File: config.mk
export PLATFORM = asap7
export DESIGN_NAME = bus_rx_fifo
export DESIGN_NICKNAME = d
export VERILOG_FILES = /design/src/rtl/bus_pkg.sv /design/src/rtl/bus_rx_mem.sv /design/src/rtl/bus_rx_fifo.sv
export SDC_FILE = /design/constraint.sdc
export NUM_CORES = 1
export LEC_CHECK = 0
export BUFFER_PORTS_ARGS = -buffer_cell BUFx2_ASAP7_75t_R
export CAP_MARGIN = 20
export CORE_MARGIN = 1.5
export CORE_UTILIZATION = 40
export CORNER = BC
export CTS_CLUSTER_DIAMETER = 10
export DETAILED_ROUTE_END_ITERATION = 10
export PLACE_DENSITY = 0.67
export SLEW_MARGIN = 10
export SYNTH_ARGS = -nofsm -noshare
export SYNTH_HDL_FRONTEND = slang
export SYNTH_SLANG_ARGS = --single-unit
File: constraint.sdc
# times in ps, capacitances in fF
create_clock -name clk -period 215 [get_ports clk]
set_input_delay 43 -clock clk [delete_from_list [all_inputs] [get_ports clk]]
set_output_delay 43 -clock clk [all_outputs]
set_load 2 [all_outputs]
File: src/rtl/bus_pkg.sv
// Shared definitions for the data bus and its receive queue.
package bus_pkg;

  // Width of one word on the shared tri-state data bus.
  localparam int BUS_W = 32;

  // Entries in the bus receive queue unless a parent overrides it.
  localparam int FIFO_DEPTH = 4;

  typedef logic [BUS_W-1:0] bus_word_t;

endpackage : bus_pkg

File: src/rtl/bus_rx_mem.sv
// Storage array for the bus receive queue: one synchronous write port and
// one combinational read port. The contents are deliberately left unreset.
module bus_rx_mem #(
  parameter int DATA_W = 32,
  parameter int DEPTH  = 4,
  parameter int AW     = 2
) (
  input  logic              clk,
  input  logic              we_i,
  input  logic [AW-1:0]     waddr_i,
  input  logic [DATA_W-1:0] wdata_i,
  input  logic [AW-1:0]     raddr_i,
  output logic [DATA_W-1:0] rdata_o
);

  logic [DATA_W-1:0] mem_q [DEPTH];

  // Write the incoming bus word into the selected slot.
  always_ff @(posedge clk) begin
    if (we_i) begin
      mem_q[waddr_i] <= wdata_i;
    end
  end

  assign rdata_o = mem_q[raddr_i];

endmodule : bus_rx_mem

File: src/rtl/bus_rx_fifo.sv
// Receive queue for the shared 32-bit data bus. Every cycle the bus driver
// enable is high, the bus word is captured into a small FIFO. The consumer
// drains it over a valid/ready handshake. A word arriving at a full queue is
// dropped and latched into the sticky overflow flag.
// Optional build macro: BUS_RX_DROP_CNT_EN adds a saturating 16-bit drop_cnt
// output that counts dropped words and is cleared together with overflow.
module bus_rx_fifo
  import bus_pkg::*;
#(
  parameter  int DATA_W = BUS_W,
  parameter  int DEPTH  = FIFO_DEPTH,
  localparam int PTR_W  = $clog2(DEPTH)
) (
  input  logic              clk,
  input  logic              reset,
  input  logic [DATA_W-1:0] data_bus,
  input  logic              bus_en,
  output logic [DATA_W-1:0] out_data,
  output logic              out_valid,
  input  logic              out_ready,
  output logic              full,
  output logic              overflow,
  input  logic              clr_ovf,
  output logic [PTR_W:0]    level
`ifdef BUS_RX_DROP_CNT_EN
  ,
  output logic [15:0]       drop_cnt
`endif
);

  // Pointers carry one extra wrap bit so that full and empty can be told apart.
  logic [PTR_W:0]    wrPtr_q, wrPtr_d;
  logic [PTR_W:0]    rdPtr_q, rdPtr_d;
  logic              ovf_q, ovf_d;
  logic              isEmpty, isFull;
  logic              doPush, doPop, dropEv;
  logic [DATA_W-1:0] memRdata;

  assign isEmpty = (wrPtr_q == rdPtr_q);
  assign isFull  = (wrPtr_q[PTR_W] != rdPtr_q[PTR_W]) &&
                   (wrPtr_q[PTR_W-1:0] == rdPtr_q[PTR_W-1:0]);

  // A pop frees a slot in the same edge, so a full queue still accepts a push
  // when the consumer is taking the head word.
  assign doPop  = !isEmpty && out_ready;
  assign doPush = bus_en && (!isFull || doPop);
  assign dropEv = bus_en && isFull && !doPop;

  // Next-state for the pointers and the sticky overflow flag; a new drop beats a clear.
  always_comb begin
    wrPtr_d = wrPtr_q;
    rdPtr_d = rdPtr_q;
    ovf_d   = ovf_q;
    if (doPush) begin
      wrPtr_d = wrPtr_q + {{PTR_W{1'b0}}, 1'b1};
    end
    if (doPop) begin
      rdPtr_d = rdPtr_q + {{PTR_W{1'b0}}, 1'b1};
    end
    if (dropEv) begin
      ovf_d = 1'b1;
    end else if (clr_ovf) begin
      ovf_d = 1'b0;
    end
  end

  // Pointer and flag registers; reset empties the queue immediately.
  always_ff @(posedge clk or posedge reset) begin
    if (reset) begin
      wrPtr_q <= '0;
      rdPtr_q <= '0;
      ovf_q   <= 1'b0;
    end else begin
      wrPtr_q <= wrPtr_d;
      rdPtr_q <= rdPtr_d;
      ovf_q   <= ovf_d;
    end
  end

  bus_rx_mem #(
    .DATA_W (DATA_W),
    .DEPTH  (DEPTH),
    .AW     (PTR_W)
  ) u_mem (
    .clk     (clk),
    .we_i    (doPush),
    .waddr_i (wrPtr_q[PTR_W-1:0]),
    .wdata_i (data_bus),
    .raddr_i (rdPtr_q[PTR_W-1:0]),
    .rdata_o (memRdata)
  );

  // The storage is never reset, so the head word is forced to zero while empty.
  assign out_data  = isEmpty ? '0 : memRdata;
  assign out_valid = !isEmpty;
  assign full      = isFull;
  assign overflow  = ovf_q;
  assign level     = wrPtr_q - rdPtr_q;

`ifdef BUS_RX_DROP_CNT_EN
  logic [15:0] dropCnt_q, dropCnt_d;

  // Saturating drop counter; a drop coinciding with a clear restarts the count at one.
  always_comb begin
    dropCnt_d = dropCnt_q;
    if (dropEv) begin
      if (clr_ovf) begin
        dropCnt_d = 16'd1;
      end else if (dropCnt_q != 16'hFFFF) begin
        dropCnt_d = dropCnt_q + 16'd1;
      end
    end else if (clr_ovf) begin
      dropCnt_d = 16'd0;
    end
  end

  // Drop counter register.
  always_ff @(posedge clk or posedge reset) begin
    if (reset) begin
      dropCnt_q <= 16'd0;
    end else begin
      dropCnt_q <= dropCnt_d;
    end
  end

  assign drop_cnt = dropCnt_q;
`endif

endmodule : bus_rx_fifo

# Word level (Yosys, flattened, before mapping)
# Memories as Yosys holds them, arrays and structs flattened.
# Cells that the tools add are included.
# Widths: inputs -> output; s select.
[classes]
addsub = 3
n_eq_ne = 3
mux = 5
reduce_logical = 10
[op_table]
columns = ["op", "n"]
rows = [
  ["$mux 32", 1],
  ["$add 3x1->3 const B", 2],
  ["$logic_and 1x1->1", 5],
  ["$mux 1", 4],
  ["$eq 3x3->1", 1],
  ["$logic_not 1->1", 3],
  ["$sub 3x3->3", 1],
  ["$eq 2x2->1", 1],
  ["$reduce_bool 2->1", 1],
  ["$logic_or 1x1->1", 1],
  ["$ne 1x1->1", 1],
]
[word_totals]
regBits = 7
ram_bits = 128
out_inout_bits = 38
wordCells = 25
memories = 1
[mem_list]
columns = ["memory", "words", "width", "read_ports", "rd_ports_with_merged_regs", "wr", "line_no", "source"]
rows = [
  ["u_mem.mem_q", 4, 32, 1, 0, 1, "bus_rx_mem.sv:16", "logic [DATA_W-1:0] mem_q [DEPTH];"],
]

# Longest topological paths before layout
# Gate-level depths: netlist of run 1.
[depth]
word_depth = 7
mapped_depth = 9
depth_no_buf = 5

# Modules after synthesis
# From an unflattened synthesis of run 1, not the netlist that was laid out.
[hier_totals]
cells_unflattened = 809
hier_area_um2 = 99.261
[by_module_without_submodules]
columns = ["mod", "n_inst", "cells_per_inst", "area_per_inst_um2", "seq_area_each_um2"]
rows = [
  ["bus_rx_mem", 1, 713, 87.815, 37.325],
  ["bus_rx_fifo", 1, 96, 11.445, 2.654],
]

# Least setup slack after synthesis of run 1
# Ideal clock, no wire load.
[synth_path]
kind = "reg-to-output"
start = "reg rdPtr_q[1]"
end = "out out_data[20]"
arrival_ps = 176.2
required_time_ps = 172.0
slack_ps = -4.2
stages_incl_launch_ff = 7
cell_sequence = "DFFASRHQNx1 -> BUFx2 -> XOR2x2 -> OR3x1 -> BUFx2 -> BUFx2 -> OA21x2"
[synth_via]
elab_chain_len = 2
[synth_rtl]
columns = ["element", "line_no", "source"]
rows = [
  ["from (decl)", "bus_rx_fifo.sv:33", "logic [PTR_W:0] rdPtr_q, rdPtr_d;"],
  ["from (signal assigned)", "bus_rx_fifo.sv:75", "rdPtr_q <= rdPtr_d;"],
  ["$mem_v2 4x32 or $eq 3x3->1 (tied branches)", "n/a", ""],
  ["$mux 32 (*)", "bus_rx_fifo.sv:94", "assign out_data = isEmpty ? '0 : memRdata;"],
  ["to (decl)", "bus_rx_fifo.sv:18", "output logic [DATA_W-1:0] out_data,"],
]
# Mark *: on every way between the ends. The rest lies on a longest branch, timed or not.

# Worst setup path in the final report of run 1
[layout_path]
start = "reg rdPtr_q[0]"
end = "out out_data[20]"
# Same word-level chain as after synthesis.

==> results of run 1 <==
==> stage by stage <==
stage | power [mW] | instance area [um^2] | worst slack (ps)
global placement | 5.83 | 105 | 3.09
detailed placement | 5.85 | 105 | 3.82
floorplan | 5.14 | 97.8 | 1.81
CTS | 7.18 | 115 | -57.6
finish | 7.16 | 116 | -59.6
global route | 7.41 | 116 | -66.2
==> layout make-up <==
cell class | count | area [um^2]
well taps | 114 | 3.32
flip-flops and latches | 135 | 40.0
inverters | 75 | 3.32
tie cells | 7 | 0.306
multi-input cells | 448 | 48.0
clock buffers | 24 | 5.06
clock inverters | 7 | 0.816
fillers | 1254 | 124
repair buffers | 164 | 14.9
==> path summary, 6_finish.rpt <==
kind | cells after the start | to | slack, ps | start
setup / recovery | 6 | out_data[20] | -60 | rdPtr_q[0]
setup reg to reg | 6 | u_mem.mem_q[2][0] | 3 | rdPtr_q[2]
hold / removal | 3 | overflow | 7 | bus_en
hold reg to reg | 1 | u_mem.mem_q[2][13] | 36 | u_mem.mem_q[2][13]
min in group asynchronous | 4 | rdPtr_q[2] | 12 | reset
max in group asynchronous | 4 | wrPtr_q[0] | 187 | reset
==> state kept, by name, indices dropped and copies added (netlist names) <==
| register | flops |
|---|---|
| overflow | 1 |
| u_mem.mem_q | 128 |
| rdPtr_q | 3 |
| wrPtr_q | 3 |
==> what timing repair did <==
item	CTS	global route
pin swaps	2	4
cloned	2	0
gates resized for setup	43	8
hold buffers	30	7
endpoints found under the setup margin	36	91
setup buffers	8	1
hold endpoints to repair	42	9
==> worst max-delay path, delay by kind of cell (launching register included) <==
kind	cells	cell delay (ps)
AND/OR/NAND/NOR	1	8
buffers and inverters	3	60
AO/OA/AOI/OAI	2	43
flip-flops	1	49
==> synthesized netlist by cell type, types with 7 or more instances <==
| cell | instances |
|---|---|
| AO21x1 | 32 |
| AOI21x1 | 33 |
| BUFx2 | 48 |
| BUFx3 | 11 |
| DFFASRHQNx1 | 7 |
| DFFHQNx1 | 128 |
| INVx1 | 74 |
| NAND2x1 | 129 |
| OA211x2 | 64 |
| OA21x2 | 64 |
| OAI22x1 | 64 |
| OR3x1 | 35 |
| XNOR2x2 | 8 |
==> metal layers <==
metal  vias to the layer above  global-route usage
M7                           -                   0
M6                           0                   0
M5                           0              0.0195
M4                          60              0.0245
M3                         349               0.150
M2                        3863               0.174
M1                        2713                   -
==> kinds of logic after synthesis <==
family	count (synthesis)	synth area share
flip-flops	135	0.410
AO/OA/AOI/OAI	258	0.309
other	1	0.000448
adder cells (fa/ha/maj)	1	0.00209
AND/OR/NAND/NOR	178	0.160
buffers and inverters	143	0.100
XOR/XNOR	11	0.0182
==> report_power, final <==
part	leakage (nW)	internal (mW)	switching, mW
Clock	5.29	0.678	0.414
Sequential	20.4	1.86	0.346
Combinational	43.7	2.03	1.83
==> insert_results.sql, run 1 <==
INSERT INTO impl_metrics (metric_group, metric, value, unit) VALUES
('sta', 'hold_viol_final', '0', ''),
('sta', 'final_critical_path_setup_slack', '-59.6', 'ps'),
('outcome', 'status', 'complete, but fails checks', ''),
('detailed_routing', 'highest-signal-layer', 'M5', ''),
('power', 'vdd_drop_max', '15.3', 'mV'),
('power', 'leakage', '69.3', 'nW'),
('yosys', 'synth-async-reset-ratio', '0.0519', ''),
('sta', 'grt_setup_unrepaired', 'true', ''),
('floorplanning', 'fp.dieH', '18.6', 'um'),
('grt', 'grt_remaining_overflow', '0', ''),
('outcome', 'violations', 'negative setup slack', ''),
('yosys', 'netlist.area_leader.share', '0.383', ''),
('worst_setup_path', 'critical_path_arrival', '232', 'ps'),
('worst_setup_path', 'required', '172', 'ps'),
('worst_setup_path', 'crit_path_max_incr_delay', '49', 'ps'),
('detailed_routing', 'drt_wirelength', '2150', 'um'),
('worst_setup_path', 'critical_path.most_common_cell', 'BUFx6f', ''),
('placed_design', 'placement.io_buffers', '74', ''),
('yosys', 'post_synth_instance_area', '97.5', 'um^2'),
('clock_tree', 'cts.path.max_buffers', '2', ''),
('power', 'power-per-cell-area', '61900', 'mW/mm^2'),
('yosys', 'netlist-cell-type-count', '26', ''),
('clock_tree', 'clk_pin_slew', '12', 'ps'),
('detailed_routing', 'drt_pre_antenna_iters', '4', ''),
('worst_setup_path', 'critPathSlowestCell', 'DFFASRHQNx1', ''),
('sta', 'worst_clock_skew', '4.78', 'ps'),
('layout', 'finalNonFillerCells', '974', ''),
('detailed_routing', 'number_of_antenna_violating_nets_in_the_routed_design', '0', ''),
('detailed_routing', 'detail_route.drc_violations', '0', ''),
('detailed_routing', 'm3_length', '1040', 'um'),
('yosys', 'syn_area_per_cell', '0.134', 'um^2'),
('worst_hold_path', 'hold_path_class', 'primary input to flop', ''),
('detailed_routing', 'detailed_route_via_count', '6985', ''),
('detailed_routing', 'drt_iter0_markers', '137', ''),
('sta', 'report.final.setup_viol', '36', ''),
('sta', 'post_route_setup_tns', '-1968', 'ps'),
('yosys', 'synthesis.instances', '727', ''),
('detailed_routing', 'routed_wire_length_per_instance', '2.20', 'um'),
('clock_tree', 'cts_made_buffers', '17', ''),
('grt', 'grt_first_pass_wirelength', '3300', 'um'),
('placed_design', 'routabilityCongestion', '0.526', ''),
('layout', 'drive_above_1_share', '0.402', ''),
('floorplanning', 'num_rows', '57', ''),
('yosys', 'postSynth.topFlopCell', 'DFFHQNx1', ''),
('worst_setup_path', 'worstPathCellList', 'BUFx6f, BUFx6f, NAND2x1, OA211x2, OA21x2, BUFx2', ''),
('sta', 'timing.slew.headroom', '0.805', ''),
('floorplanning', 'dieWidth', '18.6', 'um'),
('clock_tree', 'number_of_h_tree_levels', '4', ''),
('grt', 'pin_count_of_the_biggest_net_entering_global_routing', '33', ''),
('floorplanning', 'pin_count', '75', ''),
('clock_tree', 'clkSinkCount', '135', ''),
('worst_setup_path', 'end_kind', 'primary output', ''),
('layout', 'most-common-layout-cells', 'DFFHQNx1, NAND2x1, BUFx2', ''),
('sta', 'post-route-period-util', '1.28', ''),
('yosys', 'synthesis.yosys.warnings', '1', ''),
('layout', 'finalNetCount', '886', ''),
('sta', 'fin_worst_hold_slack', '7.38', 'ps'),
('yosys', 'postSynthRegisterBits', '135', ''),
('worst_setup_path', 'critical_path_peak_fanout', '22', ''),
('yosys', 'ys_seq_area_frac', '0.410', ''),
('yosys', 'synth.area.top_cells', 'DFFHQNx1, NAND2x1, OAI22x1, OA211x2, OA21x2', ''),
('layout', 'area_delta_synth_final', '18.7', '%'),
('worst_setup_path', 'crit_path_start_kind', 'flop', ''),
('sta', 'timing.final.max_slew_violations', '0', ''),
('grt', 'first_global_vias', '6333', ''),
('sta', 'timing.final.crit_period', '275', 'ps'),
('floorplanning', 'core_region_area', '239', 'um^2'),
('sta', 'max_freq', '3640', 'MHz'),
('placed_design', 'detailed_place_hpwl', '1410', 'um'),
('floorplanning', 'initial_core_util', '0.407', ''),
('clock_tree', 'clock_tree.root_cell', 'BUFx4', '');
Note: power is estimated with default switching activity, not from simulation.
==> inputs of run 2 (changes only) <==
--- a/config.mk
+++ b/config.mk
@@ -10,9 +10,12 @@
 export CORE_MARGIN = 1.5
 export CORE_UTILIZATION = 40
 export CORNER = BC
+export CTS_BUF_LIST = BUFx4_ASAP7_75t_R
 export CTS_CLUSTER_DIAMETER = 10
 export DETAILED_ROUTE_END_ITERATION = 10
+export GPL_TIMING_DRIVEN = 1
 export PLACE_DENSITY = 0.67
+export SETUP_SLACK_MARGIN = 10.0
 export SLEW_MARGIN = 10
 export SYNTH_ARGS = -nofsm -noshare
 export SYNTH_HDL_FRONTEND = slang
==> insert_results.sql, run 2 (same netlist as run 1, synthesis figures left out) <==
INSERT INTO impl_metrics (metric_group, metric, value, unit) VALUES
('sta', 'timing.final.crit_period', '270', 'ps'),
('sta', 'fin_worst_hold_slack', '4.74', 'ps'),
('worst_setup_path', 'critPathSlowestCell', 'DFFASRHQNx1', ''),
('worst_setup_path', 'crit_path_max_incr_delay', '54', 'ps'),
('grt', 'track_usage', '0.0752', ''),
('placed_design', 'post-place-ws', '6.83', 'ps'),
('layout', 'largest_register_ff_count', '128', ''),
('sta', 'max_freq', '3700', 'MHz'),
('clock_tree', 'clk_pin_slew', '17', 'ps'),
('detailed_routing', 'number_of_antenna_violating_nets_in_the_routed_design', '0', ''),
('layout', 'fillers', '1241', ''),
('power', 'vdd_drop_max', '15.0', 'mV'),
('layout', 'area_delta_synth_final', '18.1', '%'),
('layout', 'layout_commonest_cell', 'DFFHQNx1', ''),
('sta', 'post-route-period-util', '1.26', ''),
('clock_tree', 'tritoncts_clock_tree', 'built', ''),
('worst_setup_path', 'critical_path_arrival', '227', 'ps'),
('sta', 'hold_viol_final', '0', ''),
('power', 'clock_power_share', '0.087', ''),
('worst_setup_path', 'path_buf_inv', '3', ''),
('layout', 'biggest_registers_after_layout', 'u_mem.mem_q x128, rdPtr_q x3, wrPtr_q x3', ''),
('sta', 'post_route_setup_tns', '-2174', 'ps'),
('power', 'power.switching', '2.58', 'mW'),
('layout', 'biggest_register', 'u_mem.mem_q', ''),
('power', 'power.switching_fraction', '0.376', ''),
('grt', 'grt_first_pass_wirelength', '3320', 'um'),
('grt', 'pin_count_of_the_biggest_net_entering_global_routing', '33', ''),
('worst_setup_path', 'crit_path_start_kind', 'flop', ''),
('power', 'power.share.sequential', '0.323', ''),
('floorplanning', 'design.die.area', '346', 'um^2'),
('worst_setup_path', 'critical_path_peak_fanout', '26', ''),
('layout', 'end_of_flow_core_utilization', '0.481', ''),
('outcome', 'status', 'complete, but fails checks', ''),
('worst_hold_path', 'hold_path_class', 'primary input to flop', ''),
('detailed_routing', 'drt_iter0_markers', '170', ''),
('grt', 'first_global_vias', '6235', ''),
('sta', 'timing.slew.headroom', '0.752', ''),
('detailed_routing', 'detail_route.vias_per_cell', '7.22', ''),
('clock_tree', 'number_of_h_tree_levels', '4', ''),
('power', 'p_int', '4.28', 'mW'),
('floorplanning', 'dieWidth', '18.6', 'um'),
('placed_design', 'detailed_place_hpwl', '1390', 'um'),
('layout', 'most-common-layout-cells', 'DFFHQNx1, NAND2x1, INVx1', ''),
('detailed_routing', 'detail_route.drc_violations', '0', ''),
('sta', 'final_critical_path_setup_slack', '-55.2', 'ps'),
('clock_tree', 'cts.path.max_buffers', '2', ''),
('grt', 'grt_remaining_overflow', '0', ''),
('clock_tree', 'cts_made_buffers', '17', ''),
('sta', 'timing.final.max_slew_violations', '0', ''),
('sta', 'grt_setup_unrepaired', 'true', ''),
('power', 'power-per-cell-area', '59500', 'mW/mm^2'),
('placed_design', 'routabilityCongestion', '0.537', ''),
('sta', 'worst_clock_skew', '3.21', 'ps'),
('floorplanning', 'core_region_area', '239', 'um^2'),
('worst_setup_path', 'worstPathCellList', 'BUFx6f, BUFx12f, NAND2x1, OA211x2, OA21x2, BUFx3', ''),
('clock_tree', 'clock_tree.root_cell', 'BUFx4', ''),
('detailed_routing', 'drt_pre_antenna_iters', '4', ''),
('clock_tree', 'clkSinkCount', '135', ''),
('worst_setup_path', 'critPathKind', 'flop to primary output', ''),
('layout', 'drive_above_1_share', '0.396', ''),
('power', 'p_comb_frac', '0.590', ''),
('detailed_routing', 'drt_wirelength', '2200', 'um'),
('outcome', 'violations', 'negative setup slack', ''),
('layout', 'num_antenna_cells', '0', ''),
('floorplanning', 'initial_core_util', '0.407', ''),
('clock_tree', 'worst_skew_pair.late_latency', '54', 'ps'),
('worst_setup_path', 'required', '172', 'ps'),
('layout', 'finalNetCount', '870', ''),
('worst_setup_path', 'end_kind', 'primary output', ''),
('worst_setup_path', 'worst_path_dominant_cell_family', 'buffers and inverters', ''),
('power', 'leakage', '71.2', 'nW'),
('placed_design', 'placement.io_buffers', '74', ''),
('floorplanning', 'fp.dieH', '18.6', 'um'),
('flow_run', 'max-cap-violations', '0', ''),
('floorplanning', 'num_rows', '57', ''),
('floorplanning', 'pin_count', '75', ''),
('detailed_routing', 'routed_wire_length_per_instance', '2.29', 'um'),
('detailed_routing', 'detailed_route_via_count', '6921', ''),
('sta', 'report.final.setup_viol', '107', ''),
('sta', 'worstMarginPinSlew', '79.3', 'ps'),
('power', 'design_power_total', '6.86', 'mW');
run 2: cell types whose count changed in the layout (fill, tap and decap cells not counted), sizes merged:
cell,previous run,this run
CKINVDC,1,0
INV,81,86
BUF,188,168
run 2: final cells by class:
cell class              count  area (um^2)  share of cell area
multi-input cells         448         48.3               0.420
repair buffers            148         17.1               0.148
inverters                  75         3.32              0.0289
flip-flops and latches    135         40.0               0.347
tie cells                   7        0.306             0.00266
clock inverters            11        0.758             0.00658
clock buffers              20         2.04              0.0177
well taps                 114         3.32              0.0289
run 2: final timing paths:
path / from / to / slack (ps) / cells after the start
max in group asynchronous: reset / overflow / 196 / 3
min: clr_ovf / overflow / 5 / 3
max reg2reg: rdPtr_q[1] / u_mem.mem_q[2][30] / -12 / 8
min reg2reg: u_mem.mem_q[2][14] / u_mem.mem_q[2][14] / 35 / 1
min in group asynchronous: reset / rdPtr_q[2] / 8 / 3
max: rdPtr_q[0] / out_data[9] / -55 / 6
run 2: routing by layer:
| metal | global-route usage | wire, um |
|---|---|---|
| M2 | 0.173 | 884 |
| M3 | 0.150 | 1060 |
| M4 | 0.0237 | 182 |
| M5 | 0.0198 | 69 |
| M6 | 0 | 0 |
| M7 | 0 | 0 |
run 2: metrics by stage:
step | cells | area, um^2
global placement | 892 | 105
CTS | 936 | 111
detailed placement | 892 | 105
floorplan | 733 | 98.0
finish | 958 | 115
global route | 958 | 115
run 2: worst min-delay path: stages:
cell     delay (ps)
BUFx2            10
BUFx2            12
OAI22x1           6
run 2: power groups by stage:
stage / Clock (mW) / Sequential, mW / Combinational, mW
finish: 0.596 / 2.22 / 4.04
global route: 0.628 / 2.24 / 4.23
CTS: 0.602 / 2.21 / 3.86
detailed placement: 0 / 2.25 / 3.61
global placement: 0 / 2.25 / 3.60
floorplan: 0 / 2.21 / 2.95
run 2: timing repair:
action / in CTS / in global routing
gates resized for setup: 46 / 50
hold buffers: 2 / 0
hold endpoints to repair: 8 / 0
setup endpoints to repair: 66 / 145
pin swaps: 7 / 16
setup buffers: 9 / 17
cloned: 2 / 9
==> inputs of run 3 (changes only) <==
--- a/config.mk
+++ b/config.mk
@@ -7,6 +7,7 @@
 export LEC_CHECK = 0
 export BUFFER_PORTS_ARGS = -buffer_cell BUFx2_ASAP7_75t_R
 export CAP_MARGIN = 20
+export CORE_ASPECT_RATIO = 0.75
 export CORE_MARGIN = 1.5
 export CORE_UTILIZATION = 40
 export CORNER = BC
==> insert_results.sql, run 3 (same netlist as run 1, synthesis figures left out) <==
INSERT INTO impl_metrics (metric_group, metric, value, unit) VALUES
('clock_tree', 'number_of_h_tree_levels', '4', ''),
('worst_setup_path', 'reg2regPathDepth', '9', ''),
('sta', 'post-route-period-util', '1.25', ''),
('worst_setup_path', 'r2r_slack', '-14', 'ps'),
('grt', 'first_global_vias', '5922', ''),
('power', 'leakage', '77.1', 'nW'),
('sta', 'timing.final.crit_period', '269', 'ps'),
('detailed_routing', 'drt_wirelength', '2440', 'um'),
('clock_tree', 'worst_skew_pair.late_latency', '55', 'ps'),
('placed_design', 'detailed_place_hpwl', '1380', 'um'),
('worst_setup_path', 'crit_path_start_kind', 'flop', ''),
('outcome', 'status', 'complete, but fails checks', ''),
('floorplanning', 'num_rows', '49', ''),
('layout', 'biggest_register', 'u_mem.mem_q', ''),
('worst_hold_path', 'min_to', 'overflow', ''),
('worst_setup_path', 'critPathKind', 'flop to primary output', ''),
('sta', 'max_freq', '3720', 'MHz'),
('clock_tree', 'clkSinkCount', '135', ''),
('detailed_routing', 'number_of_antenna_violating_nets_in_the_routed_design', '0', ''),
('detailed_routing', 'detail_route.vias_per_cell', '7.59', ''),
('layout', 'finalNetCount', '893', ''),
('layout', 'area_delta_synth_final', '21.9', '%'),
('layout', 'num_antenna_cells', '0', ''),
('layout', 'largest_register_ff_count', '128', ''),
('placed_design', 'placement.io_buffers', '74', ''),
('sta', 'report.final.setup_viol', '93', ''),
('detailed_routing', 'detailed_route_via_count', '7314', ''),
('sta', 'grt_setup_unrepaired', 'true', ''),
('grt', 'grt_first_pass_wirelength', '3420', 'um'),
('grt', 'track_usage', '0.0806', ''),
('grt', 'pin_count_of_the_biggest_net_entering_global_routing', '33', ''),
('worst_hold_path', 'min_path_cells', '3', ''),
('sta', 'fin_worst_hold_slack', '3.82', 'ps'),
('sta', 'final_critical_path_setup_slack', '-53.7', 'ps'),
('sta', 'post_route_setup_tns', '-2184', 'ps'),
('worst_setup_path', 'critPathSlowestCell', 'DFFASRHQNx1', ''),
('worst_setup_path', 'worst_flop_to_flop_path_endpoint', 'u_mem.mem_q[3][28]', ''),
('layout', 'drive_above_1_share', '0.408', ''),
('worst_hold_path', 'hold_path_class', 'primary input to flop', ''),
('detailed_routing', 'drt_iter0_markers', '170', ''),
('placed_design', 'place.detailed.instances', '878', ''),
('clock_tree', 'tritoncts_clock_tree', 'built', ''),
('clock_tree', 'cts_made_buffers', '17', ''),
('outcome', 'violations', 'negative setup slack', ''),
('floorplanning', 'design.die.area', '347', 'um^2'),
('floorplanning', 'initial_core_util', '0.410', ''),
('worst_setup_path', 'crit_path_max_incr_delay', '51', 'ps'),
('detailed_routing', 'drt_pre_antenna_iters', '4', ''),
('worst_setup_path', 'required', '172', 'ps'),
('worst_hold_path', 'launch_instance_of_the_worst_min_delay_path', 'clr_ovf', ''),
('layout', 'biggest_registers_after_layout', 'u_mem.mem_q x128, rdPtr_q x3, wrPtr_q x3', ''),
('worst_setup_path', 'critical_path_arrival', '226', 'ps'),
('layout', 'finalNonFillerCells', '964', ''),
('clock_tree', 'cts.path.max_buffers', '2', ''),
('sta', 'timing.final.max_slew_violations', '0', ''),
('worst_setup_path', 'rr_startpoint', 'rdPtr_q[1]', ''),
('layout', 'finalInstanceArea', '119', 'um^2'),
('worst_setup_path', 'critical_path_peak_fanout', '11', ''),
('flow_run', 'max-cap-violations', '0', ''),
('placed_design', 'routabilityCongestion', '0.541', ''),
('detailed_routing', 'detail_route.drc_violations', '0', ''),
('sta', 'timing.slew.headroom', '0.644', ''),
('sta', 'worstMarginPinSlew', '114', 'ps'),
('floorplanning', 'fp.dieH', '16.5', 'um'),
('worst_setup_path', 'end_kind', 'primary output', ''),
('layout', 'end_of_flow_core_utilization', '0.500', ''),
('layout', 'fillers', '1155', ''),
('placed_design', 'detailed_place.area', '105', 'um^2'),
('detailed_routing', 'routed_wire_length_per_instance', '2.53', 'um'),
('clock_tree', 'clock_tree.root_cell', 'BUFx4', ''),
('clock_tree', 'clk_pin_slew', '17', 'ps'),
('floorplanning', 'dieWidth', '21.0', 'um'),
('layout', 'most-common-layout-cells', 'NAND2x1, DFFHQNx1, INVx1', ''),
('worst_setup_path', 'critPathLaunch', 'rdPtr_q[0]', ''),
('floorplanning', 'core_region_area', '238', 'um^2'),
('grt', 'grt_remaining_overflow', '0', ''),
('sta', 'worst_clock_skew', '3.03', 'ps'),
('sta', 'hold_viol_final', '0', ''),
('floorplanning', 'pin_count', '75', ''),
('power', 'power-per-cell-area', '60200', 'mW/mm^2'),
('power', 'vdd_drop_max', '15.1', 'mV'),
('worst_setup_path', 'worstPathCellList', 'BUFx6f, INVx2, NAND2x1, FAx1, XNOR2x2, BUFx2', '');
[run 3: cell types whose count changed in the layout (fill, tap and decap cells not counted), sizes merged]
| cell | previous run | this run |
|---|---|---|
| INV | 86 | 85 |
| BUF | 168 | 191 |
[run 3: worst max-delay path by stage]
stage	slack [ps]	end	depth (start not counted)
after floorplan	10	out_data[20]	5
after global placement	6	u_mem.mem_q[2][24]	5
after detailed placement	3	u_mem.mem_q[2][24]	5
after CTS	-54	out_data[8]	6
after global routing	-63	level[2]	6
final	-54	level[2]	6
[run 3: report_power, final]
part | internal [mW] | total, mW | switching [mW] | leakage, nW
sequential | 1.86 | 2.21 | 0.351 | 20.4
combinational | 2.38 | 4.35 | 1.97 | 54.7
clock | 0.242 | 0.600 | 0.358 | 2.01
total | 4.48 | 7.15 | 2.68 | 77.1
[run 3: per-layer routing]
metal  vias to the layer above  routed length (um)  track usage
M5                           0                  71       0.0200
M4                          62                 315       0.0298
M2                        4025                1000        0.210
M3                         502                1050        0.137
M1                        2725                   -            -
M6                           0                   0            0
M7                           -                   0            0
[run 3: critical path: cells and delay by family (launching register included)]
| family | cells | cell delay [ps] |
|---|---|---|
| DFF | 1 | 51 |
| adders and majority gates | 1 | 20 |
| buffers and inverters | 3 | 52 |
| and+or+nand+nor | 1 | 11 |
| xor gates and xnor gates | 1 | 30 |
[run 3: cell type report]
cell class | count | area (um^2) | area share
clock buffers | 20 | 2.04 | 0.0172
tie cells | 7 | 0.306 | 0.00258
clock inverters | 10 | 0.729 | 0.00613
well taps | 98 | 2.86 | 0.0240
inverters | 75 | 3.32 | 0.0280
flip-flops and latches | 135 | 40.0 | 0.336
repair buffers | 171 | 21.4 | 0.180
multi-input cells | 448 | 48.3 | 0.406
[run 3: what timing repair did]
item,4_1_cts,5_1_grt
setup buffers,17,18
hold buffers,2,0
gates resized for setup,62,77
pin swaps,37,61
gates cloned,12,10
endpoints found under the hold margin,8,0
endpoints found under the setup margin,84,170
[run 3: through the flow]
| stage | total power, mW | setup WS, ps |
|---|---|---|
| 6_report | 7.15 | -53.7 |
| 5_1_grt | 7.39 | -62.8 |
| 4_1_cts | 6.79 | -54.0 |
| 3_5_place_dp | 5.88 | 3.35 |
| 3_3_place_gp | 5.87 | 5.54 |
| 2_1_floorplan | 5.16 | 10.3 |
